`src/rtl/keyboard_poly_ctrl_if.sv`:
```
// rtl/keyboard_poly_ctrl_if.sv - key/octave/mode inputs and note outputs of the free-mode key front end
interface keyboard_poly_ctrl_if #(
    parameter int NUM_KEYS = 7,
    parameter int OCT_W    = 2,
    parameter int NOTE_W   = 5
);
    logic [NUM_KEYS-1:0] key;
    logic [OCT_W-1:0]    octave;
    logic [2:0]          mode;
    logic [NOTE_W-1:0]   note;
    logic                note_valid;
    logic                note_start;

    modport master (
        output key,
        output octave,
        output mode,
        input  note,
        input  note_valid,
        input  note_start
    );

    modport slave (
        input  key,
        input  octave,
        input  mode,
        output note,
        output note_valid,
        output note_start
    );
endinterface

```
`src/rtl/keyboard_poly_ctrl.sv`:
```
// rtl/keyboard_poly_ctrl.sv - debounced last-pressed-priority key to note mapper
// Optional release sustain tail is built when KEYBOARD_SUSTAIN_EN is defined.
module keyboard_poly_ctrl #(
    parameter int         NUM_KEYS        = 7,
    parameter int         NUM_OCTAVES     = 3,
    parameter int         OCT_W           = 2,
    parameter int         NOTE_W          = 5,
    parameter int         DEBOUNCE_CYCLES = 2000000,
    parameter int         SUSTAIN_CYCLES  = 10000000,
    parameter logic [2:0] MODE_FREE       = 3'b001
) (
    input logic                 clk,
    input logic                 rst_n,
    keyboard_poly_ctrl_if.slave kb
);
    localparam int DB_W  = $clog2(DEBOUNCE_CYCLES + 1);
    localparam int IDX_W = (NUM_KEYS > 1) ? $clog2(NUM_KEYS) : 1;

    generate
        if (NUM_KEYS * NUM_OCTAVES > (2 ** NOTE_W) - 1) begin : g_note_w_check
            $error("NOTE_W cannot hold NUM_KEYS*NUM_OCTAVES");
        end
        if (DEBOUNCE_CYCLES < 1 || SUSTAIN_CYCLES < 1) begin : g_cycles_check
            $error("DEBOUNCE_CYCLES and SUSTAIN_CYCLES must be at least 1");
        end
    endgenerate

`ifdef KEYBOARD_SUSTAIN_EN
    typedef enum logic [1:0] {IDLE = 2'd0, PLAY = 2'd1, RELEASE = 2'd2} state_t;
`else
    typedef enum logic [1:0] {IDLE = 2'd0, PLAY = 2'd1} state_t;
`endif

    logic [NUM_KEYS-1:0] sync1;
    logic [NUM_KEYS-1:0] sync2;
    logic [NUM_KEYS-1:0] deb;
    logic [NUM_KEYS-1:0] deb_q;
    logic [DB_W-1:0]     db_cnt [NUM_KEYS];

    // Synchroniser plus per-key debounce counter; deb_q gives edge detection.
    always_ff @(posedge clk or negedge rst_n) begin
        if (!rst_n) begin
            sync1 <= '0;
            sync2 <= '0;
            deb   <= '0;
            deb_q <= '0;
            for (int i = 0; i < NUM_KEYS; i++) begin
                db_cnt[i] <= '0;
            end
        end else begin
            sync1 <= kb.key;
            sync2 <= sync1;
            deb_q <= deb;
            for (int i = 0; i < NUM_KEYS; i++) begin
                if (sync2[i] == deb[i]) begin
                    db_cnt[i] <= '0;
                end else if (db_cnt[i] == DB_W'(DEBOUNCE_CYCLES - 1)) begin
                    deb[i]    <= sync2[i];
                    db_cnt[i] <= '0;
                end else begin
                    db_cnt[i] <= db_cnt[i] + 1'b1;
                end
            end
        end
    end

    function automatic logic [IDX_W-1:0] lowest(input logic [NUM_KEYS-1:0] v);
        lowest = '0;
        for (int i = NUM_KEYS - 1; i >= 0; i--) begin
            if (v[i]) lowest = IDX_W'(i);
        end
    endfunction

    state_t              state;
    state_t              state_d;
    logic [IDX_W-1:0]    sel;
    logic [IDX_W-1:0]    sel_d;
    logic [IDX_W-1:0]    cand;
    logic [NOTE_W-1:0]   note_r;
    logic [NOTE_W-1:0]   note_d;
    logic [NOTE_W-1:0]   cand_note;
    logic                start_r;
    logic                start_d;
    logic                latch;
    logic                mode_ok;
    logic                oct_ok;
    logic                sus_done;
    logic [NUM_KEYS-1:0] rise;
    logic [NUM_KEYS-1:0] fall;

    assign rise    = deb & ~deb_q;
    assign fall    = ~deb & deb_q;
    assign mode_ok = (kb.mode == MODE_FREE);
    assign oct_ok  = (int'(kb.octave) < NUM_OCTAVES);

    // A fresh press wins over re-selection after the selected key drops out.
    always_comb begin
        latch     = 1'b0;
        cand      = sel;
        if (rise != '0) begin
            latch = 1'b1;
            cand  = lowest(rise);
        end else if (state == PLAY && fall[sel] && deb != '0) begin
            latch = 1'b1;
            cand  = lowest(deb);
        end
        cand_note = NOTE_W'(int'(kb.octave) * NUM_KEYS + int'(cand) + 1);
    end

`ifdef KEYBOARD_SUSTAIN_EN
    localparam int SUS_W = $clog2(SUSTAIN_CYCLES + 1);
    logic [SUS_W-1:0] sus_cnt;

    always_ff @(posedge clk or negedge rst_n) begin
        if (!rst_n) begin
            sus_cnt <= '0;
        end else if (state == RELEASE && state_d == RELEASE) begin
            sus_cnt <= sus_cnt + 1'b1;
        end else begin
            sus_cnt <= '0;
        end
    end

    assign sus_done = (sus_cnt == SUS_W'(SUSTAIN_CYCLES - 1));
`else
    assign sus_done = 1'b0;
`endif

    always_ff @(posedge clk or negedge rst_n) begin
        if (!rst_n) begin
            state   <= IDLE;
            sel     <= '0;
            note_r  <= '0;
            start_r <= 1'b0;
        end else begin
            state   <= state_d;
            sel     <= sel_d;
            note_r  <= note_d;
            start_r <= start_d;
        end
    end

    always_comb begin
        state_d = state;
        if (!mode_ok) begin
            state_d = IDLE;
        end else begin
            case (state)
                IDLE: begin
                    if (latch) state_d = oct_ok ? PLAY : IDLE;
                end
                PLAY: begin
                    if (latch) begin
                        state_d = oct_ok ? PLAY : IDLE;
                    end else if (deb == '0) begin
`ifdef KEYBOARD_SUSTAIN_EN
                        state_d = RELEASE;
`else
                        state_d = IDLE;
`endif
                    end
                end
`ifdef KEYBOARD_SUSTAIN_EN
                RELEASE: begin
                    if (latch) begin
                        state_d = oct_ok ? PLAY : IDLE;
                    end else if (sus_done) begin
                        state_d = IDLE;
                    end
                end
`endif
                default: state_d = IDLE;
            endcase
        end
    end

    // Any non-IDLE next state reached with latch set implies mode and octave were valid.
    always_comb begin
        note_d  = note_r;
        sel_d   = sel;
        start_d = 1'b0;
        if (state_d == IDLE) begin
            note_d = '0;
        end else if (latch) begin
            note_d  = cand_note;
            sel_d   = cand;
            start_d = 1'b1;
        end
    end

    assign kb.note       = note_r;
    assign kb.note_valid = (note_r != '0);
    assign kb.note_start = start_r;
endmodule

```
`src/flat_wrapper.sv`:
```
// flat-port wrapper written by rule: the top's interface ports become plain ports
module keyboard_poly_ctrl_flat 
#(
    parameter int         NUM_KEYS        = 7,
    parameter int         NUM_OCTAVES     = 3,
    parameter int         OCT_W           = 2,
    parameter int         NOTE_W          = 5,
    parameter int         DEBOUNCE_CYCLES = 2000000,
    parameter int         SUSTAIN_CYCLES  = 10000000,
    parameter logic [2:0] MODE_FREE       = 3'b001
)
  (clk, rst_n, kb_key, kb_octave, kb_mode, kb_note, kb_note_valid, kb_note_start);
  keyboard_poly_ctrl_if #(.NUM_KEYS(NUM_KEYS), .OCT_W(OCT_W), .NOTE_W(NOTE_W)) kb_i ();
  input logic clk;
  input logic rst_n;
  input wire logic [$bits(kb_i.key)-1:0] kb_key;
  input wire logic [$bits(kb_i.octave)-1:0] kb_octave;
  input wire logic [$bits(kb_i.mode)-1:0] kb_mode;
  output wire logic [$bits(kb_i.note)-1:0] kb_note;
  output wire logic [$bits(kb_i.note_valid)-1:0] kb_note_valid;
  output wire logic [$bits(kb_i.note_start)-1:0] kb_note_start;
  assign kb_i.key = kb_key;
  assign kb_i.octave = kb_octave;
  assign kb_i.mode = kb_mode;
  assign kb_note = kb_i.note;
  assign kb_note_valid = kb_i.note_valid;
  assign kb_note_start = kb_i.note_start;
  keyboard_poly_ctrl #(.NUM_KEYS(NUM_KEYS), .NUM_OCTAVES(NUM_OCTAVES), .OCT_W(OCT_W), .NOTE_W(NOTE_W), .DEBOUNCE_CYCLES(DEBOUNCE_CYCLES), .SUSTAIN_CYCLES(SUSTAIN_CYCLES), .MODE_FREE(MODE_FREE)) u_core (.clk(clk), .rst_n(rst_n), .kb(kb_i));
endmodule
```
`config.mk`:
```
export PLATFORM = ihp-sg13g2
export DESIGN_NAME = keyboard_poly_ctrl_flat
export DESIGN_NICKNAME = d
export VERILOG_FILES = /design/src/rtl/keyboard_poly_ctrl_if.sv /design/src/rtl/keyboard_poly_ctrl.sv /design/src/flat_wrapper.sv
export SDC_FILE = /design/constraint.sdc
export NUM_CORES = 1
export LEC_CHECK = 0
export ABC_CLOCK_PERIOD_IN_PS = 4330
export BUFFER_PORTS_ARGS = -buffer_cell sg13g2_buf_4
export CAP_MARGIN = 30
export CORE_ASPECT_RATIO = 0.6
export CORE_MARGIN = 24
export CORE_UTILIZATION = 30
export CTS_CLUSTER_SIZE = 4
export DETAILED_ROUTE_END_ITERATION = 10
export GPL_TIMING_DRIVEN = 0
export HOLD_SLACK_MARGIN = 0.06
export PLACE_DENSITY_LB_ADDON = 0.1
export SLEW_MARGIN = 10
export SYNTH_ARGS = -nofsm -noshare
export SYNTH_HDL_FRONTEND = slang
export SYNTH_SLANG_ARGS = --single-unit
```
`constraint.sdc`:
```
create_clock -name clk -period 4.33 [get_ports clk]
set_input_delay 0.433 -clock clk [delete_from_list [all_inputs] [get_ports clk]]
set_output_delay 0.433 -clock clk [all_outputs]
set_load 0.03 [all_outputs]
```
## Word level (Yosys, flattened, before mapping)

Cells that the tools add are included.
Widths: inputs -> output; s select.

| operators by class | value |
|---|---|
| add/sub/neg operators | 9 |
| multiply operators | 1 |
| magnitude comparators | 2 |
| equal/unequal tests | 16 |
| muxes and demuxes | 44 |
| bitwise logic cells | 12 |
| reductions and logical operators | 17 |

Operators by type and width:

| kind | number |
|---|---|
| $mux 21 | 14 |
| $add 21x1->21 const B | 7 |
| $eq 21x21->1 const B | 7 |
| $mux 3 | 16 |
| $reduce_and 2->1 | 8 |
| $and 7x7->7 | 2 |
| $not 7->7 | 2 |
| $reduce_bool 7->1 | 2 |
| $mux 5 | 2 |
| $mux 2 | 4 |
| $not 1->1 | 8 |
| $eq 1x1->1 | 7 |
| $logic_not 7->1 | 1 |
| $mux 1 | 6 |
| $add 5x2->5 const B | 1 |
| $add 5x4->5 | 1 |
| $mul 2x3->5 const B | 1 |
| $reduce_bool 5->1 | 1 |
| $logic_not 2->1 | 2 |
| $lt 3x4->1 const B | 1 |
| $pmux 2 s2 | 1 |
| $bmux 1 s3 | 1 |
| $eq 3x1->1 const B | 1 |
| $eq 2x1->1 const B | 1 |
| other kinds (3) | 4 |

| word-level totals | value |
|---|---|
| flip-flop bits (word level) | 186 |
| input port bits | 14 |
| output and inout port bits | 7 |
| word-level logic and storage cells | 122 |

## Longest topological paths before layout

Gate-level depths: netlist of the first run.

| logic depth | value |
|---|---|
| depth in word-level cells | 14 |
| gate-level depth with buffers | 12 |
| gate-level depth less buffers | 8 |

## Worst setup path before layout of the first run

OpenSTA, ideal clock, no wires.

| path | value |
|---|---|
| path kind | reg2reg |
| from | register u_core.db_cnt[84] (netlist name) |
| to | register u_core.db_cnt[104] (netlist name) |
| data arrival time | 1.507 ns |
| data required time | 4.210 ns |
| setup slack | 2.703 ns |
| cell stages (with the launch flop) | 11 |
| clock period less this slack | 1.627 ns |
| cell sequence | dfrbpq_1 -> and4_1 -> buf_2 -> nand4_1 -> nor3_2 -> and4_1 -> and2_2 -> buf_8 -> nand4_1 -> xor2_1 -> nor2_2 |

| on the way | value |
|---|---|
| cells in the longest elaborated chain, start to end | 3 |
| elaborated cells between the ends (all ways) | 4 |
| classes of those cells | add/sub: 1; eq/ne: 1; mux: 2 |

RTL lines:

| what | line | source |
|---|---|---|
| start, declared | keyboard_poly_ctrl.sv:38 | `logic [DB_W-1:0] db_cnt [NUM_KEYS];` |
| start signal, assigned by index | keyboard_poly_ctrl.sv:61 | `db_cnt[i] <= db_cnt[i] + 1'b1;` |
| $add 21x1->21 or $eq 21x21->1 (tied branches) | keyboard_poly_ctrl.sv:61, keyboard_poly_ctrl.sv:57 |  |
| $mux 21 * | keyboard_poly_ctrl.sv:57 | `end else if (db_cnt[i] == DB_W'(DEBOUNCE_CYCLES - 1)) begin` |
| $mux 21 * | keyboard_poly_ctrl.sv:55 | `if (sync2[i] == deb[i]) begin` |

Every way passes the cells marked *; elsewhere a longest branch is shown, timed or not.
A chain may end at the register's enable or synchronous reset.

## Worst setup path in the final report of the first run

| path | value |
|---|---|
| from | register u_core.db_cnt[21] (netlist name) |
| to | register u_core.db_cnt[41] (netlist name) |

Same word-level chain as after synthesis.

==> results.txt, run 1 <==
----------------------------------------------------
[Global routing]
  Maximum number of pins on one net before global-route repair ... 17
  Total gr overflow ... 0
  Via count of the first global-routing pass ... 6525
  Initial antenna violation count ... 0
  First-pass GRT wire length ... 40700 um
  GR Util All Layers ... 4.36%

[Floorplanning]
  Full die area ... 78900 um2
  Core Region ... 51900 um2
  Die width ... 347 um
  Tapcell count ... 0
  Count of standard-cell rows ... 46
  Initial core utilization ... 31.0%
  Count of boundary I/O pins ... 21
  Height of the die ... 227 um

[Clocking]
  CTS buffer count ... 49
  Clock tree from TritonCTS ... done
  Clock insertion delay at the later pin of the skew report ... 0.30 ns
  Post-cts resize count ... 0
  CTS Hold Bufs ... 0
  Number of buffers on the longest clock path ... 3
  Master cell of the clock root buffer ... sg13g2_buf_16
  Register clock-pin slew on the reported worst setup and hold paths ... 0.02 ns
  CTS sink cnt ... 185
  Deepest level of the CTS H-tree ... 5
  Setup Buffers After CTS ... 0

[STA]
  Count of pins over their slew limit ... 0
  Number of hold violations in the final report ... 0
  Number of max-fanout violations in the final report ... 1
  Worst setup margin ... 2.49 ns
  Post-Route Setup TNS ... 0 ns
  Setup violation total in the final timing report ... 0
  Setup repair after global routing missed its margin ... false
  Clk_skew ... 0.00829 ns
  Min cycle time layout ... 1.84 ns
  Final clock period utilization by the worst path ... 42.5%
  Maximum frequency from static timing analysis ... 543 MHz
  Worst-Margin Slew ... 0.388 ns
  Relative slew slack ... 84.5%

[Final layout]
  Final-stage net count ... 1002
  Share of layout cells above drive strength 1 ... 11.2%
  Area overhead of the layout relative to synthesis ... 17.7%
  Diodes inserted ... 0

[Hold path]
  Hold path startpoint ... u_core.sync1[3]
  Hold Path End ... u_core.sync2[3]
  Worst hold path depth ... 0
  Path class of the lowest-slack min-delay path ... reg -> reg

[Yosys]
  Leading cell types by total area after synthesis ... sg13g2_dfrbpq_1 (56%), sg13g2_nor2_1 (7.7%), sg13g2_xor2_1 (7.2%)
  Post-synth design cell area ... 16100 um2
  Post-synthesis sequential area ratio ... 56.3%
  Yosys Warn Count ... 1
  Gate count of the mapped netlist ... 877
  Cell type with the highest aggregate area in the netlist ... sg13g2_dfrbpq_1
  Mean Syn Cell Area ... 18.4 um2
  Unique cell type count in the Yosys netlist ... 32
  Count of state elements after synthesis ... 185
  Nets in the synthesized netlist ... 891
  Yosys top cell area share ... 56.3%

[Drt]
  Detailed-route wire length per cell ... 24.9 um
  Wire length on Metal3 ... 13400 um
  Via count ... 5898
  Post-DRT Antenna Nets ... 0
  Number of detailed-routing iterations run before antenna repair ... 4
  # DRC ... 0
  Wire length the detailed router placed on Metal2 ... 11200 um
  Detail Route Metal4 WL ... 129 um
  Final routed wirelength across all metal layers ... 24700 um
  Number of vias per cell ... 5.94
  Number of DRC markers after the initial detailed-route iteration ... 138

[Placed design]
  Routability cong. ... 0.457
  Worst slack after detailed placement ... 2.46 ns
  HPWL reported at the end of detailed placement ... 18000 um
  Number of buffer cells added on primary ports ... 20

[Worst setup path]
  Arrival time worst endpoint ... 2.01 ns
  R2R Path End ... u_core.db_cnt[41]
  Critical setup path kind ... reg -> reg
  Ordered list of cells on the worst path ... and4_1 > buf_2 > nand4_1 > nor3_2 > and4_1 > and2_2 > buf_8 > nand4_1 > xor2_1 > nor2_2
  Top cell family by delay on the critical path ... simple AND/OR/NAND/NOR gates
  Kind of end point of the critical path ... register
  Worst path buffer plus inverter count ... 2
  Cells on worst reg2reg path ... 10
  Max incr delay on CP ... 0.27 ns
  Flop-to-flop setup slack ... 2.49 ns
  R2R Path Start ... u_core.db_cnt[21]
  Endpoint required time on the critical path ... 4.50 ns
  Critical Path Slowest Stage Cell ... sg13g2_nand4_1
  Type of origin of the critical path ... register
  Maximum fanout encountered on the critical timing path ... 5

[Power and ir drop]
  Cell leakage power ... 2.18 uW
  Net Sw Frac ... 14.9%
  Sequential fraction of design power ... 49.9%
  Power density normalized to cell area ... 249 nW/um2
  Combinational share of power ... 1.7%
  Internal Dissipation ... 4010 uW
  Worst IR drop on VDD ... 2.11 mV
  Clock power share ... 48.4%
  Net Sw Power ... 700 uW

[Status]
  Violated checks ... fanout limit
  Run status ... finished with violations

[Flow run]
  MaxCap Viol Count ... 0

----------------------------------------------------
==> cell usage after synthesis, drive strengths merged <==
cell type  number
a21oi           7
a22oi           4
nand3b          5
a221oi          5
nor2          174
nor4           19
mux2           10
buf            49
or2             8
o21ai          12
inv            26
dfrbpq        185
or4             1
xnor2          68
and2           16
nand3          53
nand2          53
and4           23
xor2           80
nand4          23
a21o            1
nor2b          14
or3             3
nand2b         24
nor3           14
==> area by class of cell <==
cell class | count | area (um2)
Timing Repair Buffer | 60 | 581
Fill cell | 3215 | 33000
Clock inverter | 7 | 38.1
Buffer | 49 | 470
Multi-Input combinational cell | 617 | 6420
Inverter | 26 | 142
Sequential cell | 185 | 9060
Clock buffer | 49 | 2220
==> through the flow <==
step | hold slack (ns) | total power (uW) | instance area [um2] | utilization, % | cells
4_1_cts | 0.176 | 4750 | 18900 | 36.5 | 993
5_1_grt | 0.162 | 4830 | 18900 | 36.5 | 993
3_3_place_gp | 0.188 | 2440 | 16400 | 31.6 | 897
2_1_floorplan | 0.184 | 2400 | 16100 | - | 877
3_5_place_dp | 0.188 | 2450 | 16700 | 32.1 | 937
6_report | 0.192 | 4710 | 18900 | 36.5 | 993
==> registers in the layout (all words and copies together) (netlist names) <==
| name | cells |
|---|---|
| u_core.db_cnt | 147 |
| u_core.deb | 7 |
| u_core.deb_q | 7 |
| u_core.sync1 | 7 |
| u_core.sync2 | 7 |
| u_core.kb.note | 5 |
| u_core.sel | 3 |
| u_core.kb.note_start | 1 |
| u_core.state | 1 |
==> worst reg2reg max path, stage by stage, from the launching register on <==
cell and delay [ns]:
sg13g2_dfrbpq_1 0.22, sg13g2_and4_1 0.15, sg13g2_buf_2 0.10, sg13g2_nand4_1 0.27, sg13g2_nor3_2 0.23, sg13g2_and4_1 0.22, sg13g2_and2_2 0.12, sg13g2_buf_8 0.07
sg13g2_nand4_1 0.14, sg13g2_xor2_1 0.14, sg13g2_nor2_2 0.06
==> layer usage <==
metal | share of wire, % | GRT usage, % | vias to the layer above
Metal1 | - | - | 3260
Metal2 | 45 | 8.71 | 2617
Metal3 | 54 | 8.67 | 21
Metal4 | 0.52 | 0 | 0
Metal5 | 0 | 0 | -
==> cells in the final DEF (no fill, tap or decap), types with 3 or more instances in the layout <==
cell and instances:
sg13g2_nand2_1 53, sg13g2_nor3_1 9, sg13g2_nor2_1 170, sg13g2_xnor2_1 68, sg13g2_xor2_1 80, sg13g2_and4_1 23, sg13g2_buf_1 61, sg13g2_nand3b_1 5
sg13g2_buf_4 21, sg13g2_a21oi_1 6, sg13g2_nand3_1 53, sg13g2_or2_1 8, sg13g2_or3_1 3, sg13g2_nor3_2 5, sg13g2_nor4_1 19, sg13g2_dfrbpq_1 185
sg13g2_o21ai_1 12, sg13g2_a22oi_1 4, sg13g2_nand2b_1 24, sg13g2_mux2_1 10, sg13g2_buf_16 49, sg13g2_nand4_1 23, sg13g2_nor2b_1 14, sg13g2_buf_8 4
sg13g2_buf_2 23, sg13g2_inv_1 33, sg13g2_and2_2 4, sg13g2_a221oi_1 5, sg13g2_nor2_2 4, sg13g2_and2_1 12
==> power groups by stage <==
stage	clock [uW]	combinational (uW)	sequential (uW)
finish	2280	80.5	2350
global route	2380	92.5	2350
CTS	2310	84.1	2350
detailed placement	0	83.8	2370
global placement	0	73.7	2370
floorplan	0	33.9	2360
==> kinds of logic after synthesis <==
family          after synthesis  synth area share, %
compound gates               29                 1.90
xor+xnor                    148                 13.3
buf+inv                      75                 3.80
flops                       185                 56.3
mux                          10                 1.13
simple gates                430                 23.5
==> worst max path at each step <==
stage / from / endpoint / slack, ns / cells past startpoint
2_1_floorplan: u_core.db_cnt[84] / u_core.db_cnt[104] / 2.70 / 10
3_3_place_gp: rst_n / u_core.db_cnt[37] / 2.27 / 1
3_5_place_dp: rst_n / u_core.sync1[4] / 2.46 / 6
4_1_cts: u_core.db_cnt[21] / u_core.db_cnt[41] / 2.47 / 10
5_1_grt: u_core.deb[4] / u_core.kb.note[2] / 2.30 / 12
6_report: u_core.db_cnt[21] / u_core.db_cnt[41] / 2.49 / 10
Power figures use the tool's default switching activity.
==> inputs of run 2 (changes only) <==
--- a/config.mk
+++ b/config.mk
@@ -5,7 +5,7 @@
 export SDC_FILE = /design/constraint.sdc
 export NUM_CORES = 1
 export LEC_CHECK = 0
-export ABC_CLOCK_PERIOD_IN_PS = 4330
+export ABC_CLOCK_PERIOD_IN_PS = 1900
 export BUFFER_PORTS_ARGS = -buffer_cell sg13g2_buf_4
 export CAP_MARGIN = 30
 export CORE_ASPECT_RATIO = 0.6
==> constraint.sdc (replaced) <==
create_clock -name clk -period 1.9 [get_ports clk]
set_input_delay 0.19 -clock clk [delete_from_list [all_inputs] [get_ports clk]]
set_output_delay 0.19 -clock clk [all_outputs]
set_load 0.03 [all_outputs]
==> run 2 against run 1 <==
Against the previous run: the flow still finishes with violations (fanout limit); sequential share of layout area fell by 0.65 points; register-to-register slack got worse by 2.3 ns; clock power rose by 130%; clock skew barely moved; utilization rose by 0.50 points; hold slack got worse by 0.048 ns; critical path depth rose by 2; global-route usage barely moved; sequential power rose by 130%; final cell count rose by 2.1%; die area did not move; sequential cell count did not move; largest cell class unchanged.
==> results.txt, run 2 (synthesized netlist as in run 1, its figures left out) <==
----------------------------------------------------
[Status]
  Run status ... finished with violations
  Violated checks ... fanout limit

[Placed design]
  HPWL reported at the end of detailed placement ... 18000 um
  Instance count after placement with tap cells included ... 937
  Number of buffer cells added on primary ports ... 20
  Routability cong. ... 0.457

[Floorplanning]
  Die width ... 347 um
  Tapcell count ... 0
  Count of boundary I/O pins ... 21
  Count of standard-cell rows ... 46
  Core Region ... 51900 um2
  Full die area ... 78900 um2
  Height of the die ... 227 um
  Initial core utilization ... 31.0%

[Global routing]
  GR Util All Layers ... 4.36%
  Via count of the first global-routing pass ... 6555
  Maximum number of pins on one net before global-route repair ... 17
  First-pass GRT wire length ... 40800 um
  Total gr overflow ... 0
  Initial antenna violation count ... 0

[Final layout]
  Final-stage net count ... 1023
  Share of layout cells above drive strength 1 ... 11.6%
  Fin cells ... 1014
  Most flops, register ... u_core.db_cnt
  Most frequent cells in the layout ... sg13g2_dfrbpq_1 (185), sg13g2_nor2_1 (170), sg13g2_xor2_1 (80)
  Fillcell total ... 3207
  Most common cell after layout, fill and taps aside ... sg13g2_dfrbpq_1
  Area overhead of the layout relative to synthesis ... 19.3%
  Multi-input combinational cell area ... 6430 um2
  Number of flip-flops under the largest register name ... 147
  Area occupied by registers ... 9060 um2
  Diodes inserted ... 0

[Worst setup path]
  Arrival time worst endpoint ... 1.93 ns
  Endpoint required time on the critical path ... 2.07 ns
  Worst path buffer plus inverter count ... 4
  Maximum fanout encountered on the critical timing path ... 6
  Ordered list of cells on the worst path ... and4_1 > buf_2 > and4_1 > buf_2 > and2_1 > buf_2 > and4_1 > and2_1 > buf_1 > nand4_1 > xor2_1 > nor2_1
  Type of origin of the critical path ... register
  Critical Path Slowest Stage Cell ... sg13g2_dfrbpq_1
  Top cell family by delay on the critical path ... simple AND/OR/NAND/NOR gates
  Max incr delay on CP ... 0.22 ns
  Kind of end point of the critical path ... register
  Critical setup path kind ... reg -> reg

[Hold path]
  Path class of the lowest-slack min-delay path ... in -> reg

[Drt]
  # DRC ... 0
  Wire length on Metal3 ... 13400 um
  Number of DRC markers after the initial detailed-route iteration ... 129
  Number of detailed-routing iterations run before antenna repair ... 4
  Detailed-route wire length per cell ... 24.6 um
  Wire length the detailed router placed on Metal2 ... 11400 um
  Via count ... 5988
  Detail Route Metal4 WL ... 98 um
  Final routed wirelength across all metal layers ... 24900 um
  Number of vias per cell ... 5.91
  Post-DRT Antenna Nets ... 0

[STA]
  Relative slew slack ... 88.5%
  Post-Route Setup TNS ... 0 ns
  Min cycle time layout ... 1.76 ns
  Number of max-fanout violations in the final report ... 1
  Number of hold violations in the final report ... 0
  Worst hold slack across all endpoints ... 0.144 ns
  Worst-Margin Slew ... 0.289 ns
  Setup violation total in the final timing report ... 0
  Final clock period utilization by the worst path ... 92.4%
  Maximum frequency from static timing analysis ... 570 MHz
  Setup repair after global routing missed its margin ... true
  Clk_skew ... 0.00830 ns
  Count of pins over their slew limit ... 0

[Flow run]
  MaxCap Viol Count ... 0

[Power and ir drop]
  Worst IR drop on VDD ... 4.77 mV
  Cell leakage power ... 2.16 uW
  Power density normalized to cell area ... 560 nW/um2

[Clocking]
  Number of buffers on the longest clock path ... 3
  Clock tree from TritonCTS ... done
  CTS buffer count ... 49
  CTS sink cnt ... 185
  Register clock-pin slew on the reported worst setup and hold paths ... 0.02 ns
  Master cell of the clock root buffer ... sg13g2_buf_16
  Clock insertion delay at the later pin of the skew report ... 0.30 ns
  Deepest level of the CTS H-tree ... 5

----------------------------------------------------
## run 2: worst paths after layout
check	startpoint	endpoint	slack [ns]	cells past startpoint
worst max-delay path	u_core.db_cnt[126]	u_core.db_cnt[146]	0.14	12
worst min-delay path	kb_mode[2]	u_core.state[0]	0.14	4
worst max register to register	u_core.db_cnt[126]	u_core.db_cnt[146]	0.14	12
worst min register to register	u_core.sync1[3]	u_core.sync2[3]	0.19	0
max in group asynchronous	rst_n	u_core.db_cnt[21]	0.67	6
min in group asynchronous	rst_n	u_core.db_cnt[9]	0.41	3
## run 2: tightest hold or removal path, stage by stage
cell,delay [ns]
sg13g2_buf_4,0.06
sg13g2_nor2_1,0.04
sg13g2_nand2_1,0.06
sg13g2_a221oi_1,0.04
## run 2: final cells by class
class,count,area share (%)
multi-input combinational,617,33.5
timing repair buffer,81,4.31
sequential,185,47.2
buffer,49,2.48
clock inverter,7,0.199
clock buffer,49,11.6
inverter,26,0.737
## run 2: metal layers
layer	up-vias	track usage, %	share of wire [%]
Metal1	3300	-	-
Metal2	2665	8.73	46
Metal3	23	8.66	54
Metal4	0	0	0.39
Metal5	-	0	0
## run 2: what timing repair did
| item | in CTS | in global routing |
|---|---|---|
| endpoints found under the setup margin | 0 | 14 |
| hold buffers | 8 | 0 |
| setup buffers | 0 | 13 |
| gates resized for setup | 0 | 3 |
| endpoints found under the hold margin | 8 | 0 |
## run 2: metrics by stage
| step | instance area (um2) | util (%) | power (uW) | setup slack (ns) |
|---|---|---|---|---|
| 2_1_floorplan | 16100 | - | 5460 | 0.273 |
| 5_1_grt | 19200 | 37.0 | 11000 | -0.0176 |
| 3_5_place_dp | 16700 | 32.1 | 5580 | 0.0501 |
| 6_report | 19200 | 37.0 | 10700 | 0.145 |
| 4_1_cts | 19100 | 36.7 | 10800 | 0.0366 |
| 3_3_place_gp | 16400 | 31.6 | 5570 | 0.0292 |
## run 2: where the power goes
part           total [uW]  switching, uW  internal (uW)
clock network        5190           1440           3740
registers            5350           29.1           5320
logic                 195            121           73.7
total               10700           1590           9140
==> inputs of run 3 (changes only) <==
--- a/config.mk
+++ b/config.mk
@@ -5,12 +5,13 @@
 export SDC_FILE = /design/constraint.sdc
 export NUM_CORES = 1
 export LEC_CHECK = 0
-export ABC_CLOCK_PERIOD_IN_PS = 1900
+export ABC_CLOCK_PERIOD_IN_PS = 2200
 export BUFFER_PORTS_ARGS = -buffer_cell sg13g2_buf_4
 export CAP_MARGIN = 30
 export CORE_ASPECT_RATIO = 0.6
 export CORE_MARGIN = 24
 export CORE_UTILIZATION = 30
+export CTS_CLUSTER_DIAMETER = 200
 export CTS_CLUSTER_SIZE = 4
 export DETAILED_ROUTE_END_ITERATION = 10
 export GPL_TIMING_DRIVEN = 0
==> constraint.sdc (replaced) <==
create_clock -name clk -period 2.2 [get_ports clk]
set_input_delay 0.22 -clock clk [delete_from_list [all_inputs] [get_ports clk]]
set_output_delay 0.22 -clock clk [all_outputs]
set_load 0.05 [all_outputs]
==> run 3 against run 2 <==
Against the previous run: the flow still finishes with violations (fanout limit); clock power down 13%; sequential cell count stayed put; clock-buffer cell count unchanged; fmax decreased by 4.7%; first-iteration DRC count increased by 6.2%; die area is the same; critical path depth decreased by 2; non-clock buffer count is 14 lower; final cell count shrank 1.4%; largest power group unchanged.
==> results.txt, run 3 (synthesized netlist as in run 1, its figures left out) <==
----------------------------------------------------
[Final layout]
  Final-stage net count ... 1009
  Most common cell after layout, fill and taps aside ... sg13g2_dfrbpq_1
  Number of flip-flops under the largest register name ... 147
  Most frequent cells in the layout ... sg13g2_dfrbpq_1 (185), sg13g2_nor2_1 (170), sg13g2_xor2_1 (80)
  Final design area excluding fillers ... 19000 um2
  Area overhead of the layout relative to synthesis ... 18.4%
  Share of layout cells above drive strength 1 ... 11.1%
  Diodes inserted ... 0
  Most flops, register ... u_core.db_cnt
  Fin cells ... 1000

[Floorplanning]
  Tapcell count ... 0
  Initial core utilization ... 31.0%
  Count of standard-cell rows ... 46
  Count of boundary I/O pins ... 21
  Height of the die ... 227 um
  Die width ... 347 um
  Core Region ... 51900 um2
  Full die area ... 78900 um2

[STA]
  Worst hold slack across all endpoints ... 0.107 ns
  Relative slew slack ... 84.5%
  Min cycle time layout ... 1.84 ns
  Count of pins over their slew limit ... 0
  Worst-Margin Slew ... 0.388 ns
  Setup repair after global routing missed its margin ... false
  Setup violation total in the final timing report ... 0
  Number of max-fanout violations in the final report ... 1
  Maximum frequency from static timing analysis ... 543 MHz
  Post-Route Setup TNS ... 0 ns
  Number of hold violations in the final report ... 0
  Final clock period utilization by the worst path ... 83.7%
  Clk_skew ... 0.00824 ns

[Worst setup path]
  R2R Path End ... u_core.db_cnt[41]
  R2R Path Start ... u_core.db_cnt[21]
  Arrival time worst endpoint ... 2.01 ns
  Type of origin of the critical path ... register
  Critical setup path kind ... reg -> reg
  Endpoint required time on the critical path ... 2.37 ns
  Cells on worst reg2reg path ... 10
  Startpoint of the worst setup timing path ... u_core.db_cnt[21]
  Critical Path Slowest Stage Cell ... sg13g2_nand4_1
  Critical Path End ... u_core.db_cnt[41]
  Flop-to-flop setup slack ... 0.36 ns
  Worst path buffer plus inverter count ... 2
  Max incr delay on CP ... 0.27 ns
  Number of stages on the worst setup path ... 10
  Ordered list of cells on the worst path ... and4_1 > buf_2 > nand4_1 > nor3_2 > and4_1 > and2_2 > buf_8 > nand4_1 > xor2_1 > nor2_2
  Top cell family by delay on the critical path ... simple AND/OR/NAND/NOR gates
  Kind of end point of the critical path ... register
  Maximum fanout encountered on the critical timing path ... 5

[Clocking]
  Clock tree from TritonCTS ... done
  CTS buffer count ... 49
  Register clock-pin slew on the reported worst setup and hold paths ... 0.02 ns
  Number of buffers on the longest clock path ... 3
  CTS sink cnt ... 185
  Clock insertion delay at the later pin of the skew report ... 0.30 ns
  Master cell of the clock root buffer ... sg13g2_buf_16
  Post-cts resize count ... 0
  Deepest level of the CTS H-tree ... 5

[Drt]
  # DRC ... 0
  Post-DRT Antenna Nets ... 0
  Via count ... 5926
  Wire length on Metal3 ... 13400 um
  Wire length the detailed router placed on Metal2 ... 11300 um
  Detail Route Metal4 WL ... 71 um
  Number of detailed-routing iterations run before antenna repair ... 4
  Number of DRC markers after the initial detailed-route iteration ... 137
  Final routed wirelength across all metal layers ... 24800 um
  Number of vias per cell ... 5.93
  Detailed-route wire length per cell ... 24.8 um
  Uppermost routed layer ... Metal4

[Global routing]
  Maximum number of pins on one net before global-route repair ... 17
  Total gr overflow ... 0
  First-pass GRT wire length ... 40800 um
  GR Util All Layers ... 4.36%
  Initial antenna violation count ... 0
  Via count of the first global-routing pass ... 6552

[Power and ir drop]
  Combinational share of power ... 1.8%
  Clock power share ... 48.4%
  Sequential fraction of design power ... 49.8%
  Worst IR drop on VDD ... 4.16 mV
  Net Sw Frac ... 14.9%
  Cell leakage power ... 2.17 uW
  Net Sw Power ... 1380 uW
  Overall power consumption ... 9280 uW
  Internal Dissipation ... 7890 uW
  Power density normalized to cell area ... 487 nW/um2

[Placed design]
  Placed cell areas ... 16700 um2
  Number of buffer cells added on primary ports ... 20
  HPWL reported at the end of detailed placement ... 18000 um
  Instance count after placement with tap cells included ... 937
  Routability cong. ... 0.457

[Hold path]
  Path class of the lowest-slack min-delay path ... in -> reg

[Status]
  Run status ... finished with violations
  Violated checks ... fanout limit

[Flow run]
  MaxCap Viol Count ... 0

----------------------------------------------------
## run 3: cell types whose count changed in the layout (fill, tap and decap cells not counted), sizes merged
cell	previous run	this run
buf	171	158
dlygate4sd3	8	7
## run 3: worst min path at each step
stage / end / from / slack, ns / depth (start not counted)
6_report: u_core.state[0] / kb_mode[0] / 0.11 / 3
5_1_grt: u_core.state[0] / kb_mode[0] / 0.08 / 3
4_1_cts: u_core.state[0] / kb_mode[0] / 0.07 / 3
3_5_place_dp: u_core.sync2[3] / u_core.sync1[3] / 0.19 / 0
3_3_place_gp: u_core.sync2[3] / u_core.sync1[3] / 0.19 / 0
2_1_floorplan: u_core.sync2[0] / u_core.sync1[0] / 0.18 / 0
## run 3: area by class of cell
type,count,area [um2]
multi-input combinational,617,6420
fill,3209,32900
inverter,26,142
sequential,185,9060
clock inverter,7,38.1
timing repair buffer,67,695
buffer,49,470
clock buffer,49,2220
## run 3: through the flow
step | worst slack, ns | util, %
after floorplan | 0.573 | -
final | 0.358 | 36.7
after global placement | 0.329 | 31.6
after CTS | 0.337 | 36.7
after global routing | 0.165 | 36.7
after detailed placement | 0.350 | 32.1
## run 3: power groups by stage
| stage | logic, uW | registers [uW] | clock network [uW] |
|---|---|---|---|
| 2_1_floorplan | 66.7 | 4650 | 0 |
| 3_3_place_gp | 145 | 4670 | 0 |
| 3_5_place_dp | 165 | 4660 | 0 |
| 4_1_cts | 174 | 4620 | 4550 |
| 5_1_grt | 191 | 4630 | 4690 |
| 6_report | 167 | 4620 | 4490 |
## run 3: per-layer routing
metal / vias to the layer above / global-route usage [%]
Metal1: 3274 / -
Metal2: 2636 / 8.73
Metal3: 16 / 8.66
Metal4: 0 / 0
Metal5: - / 0
## run 3: worst min-delay path, cell delays in order
cell,delay [ns]
sg13g2_buf_4,0.06
sg13g2_nand2_1,0.05
sg13g2_a221oi_1,0.04
## run 3: what timing repair did
action,in CTS,in global routing
endpoints found under the setup margin,0,0
hold buffers,7,0
hold endpoints to repair,7,0
setup buffers,0,0
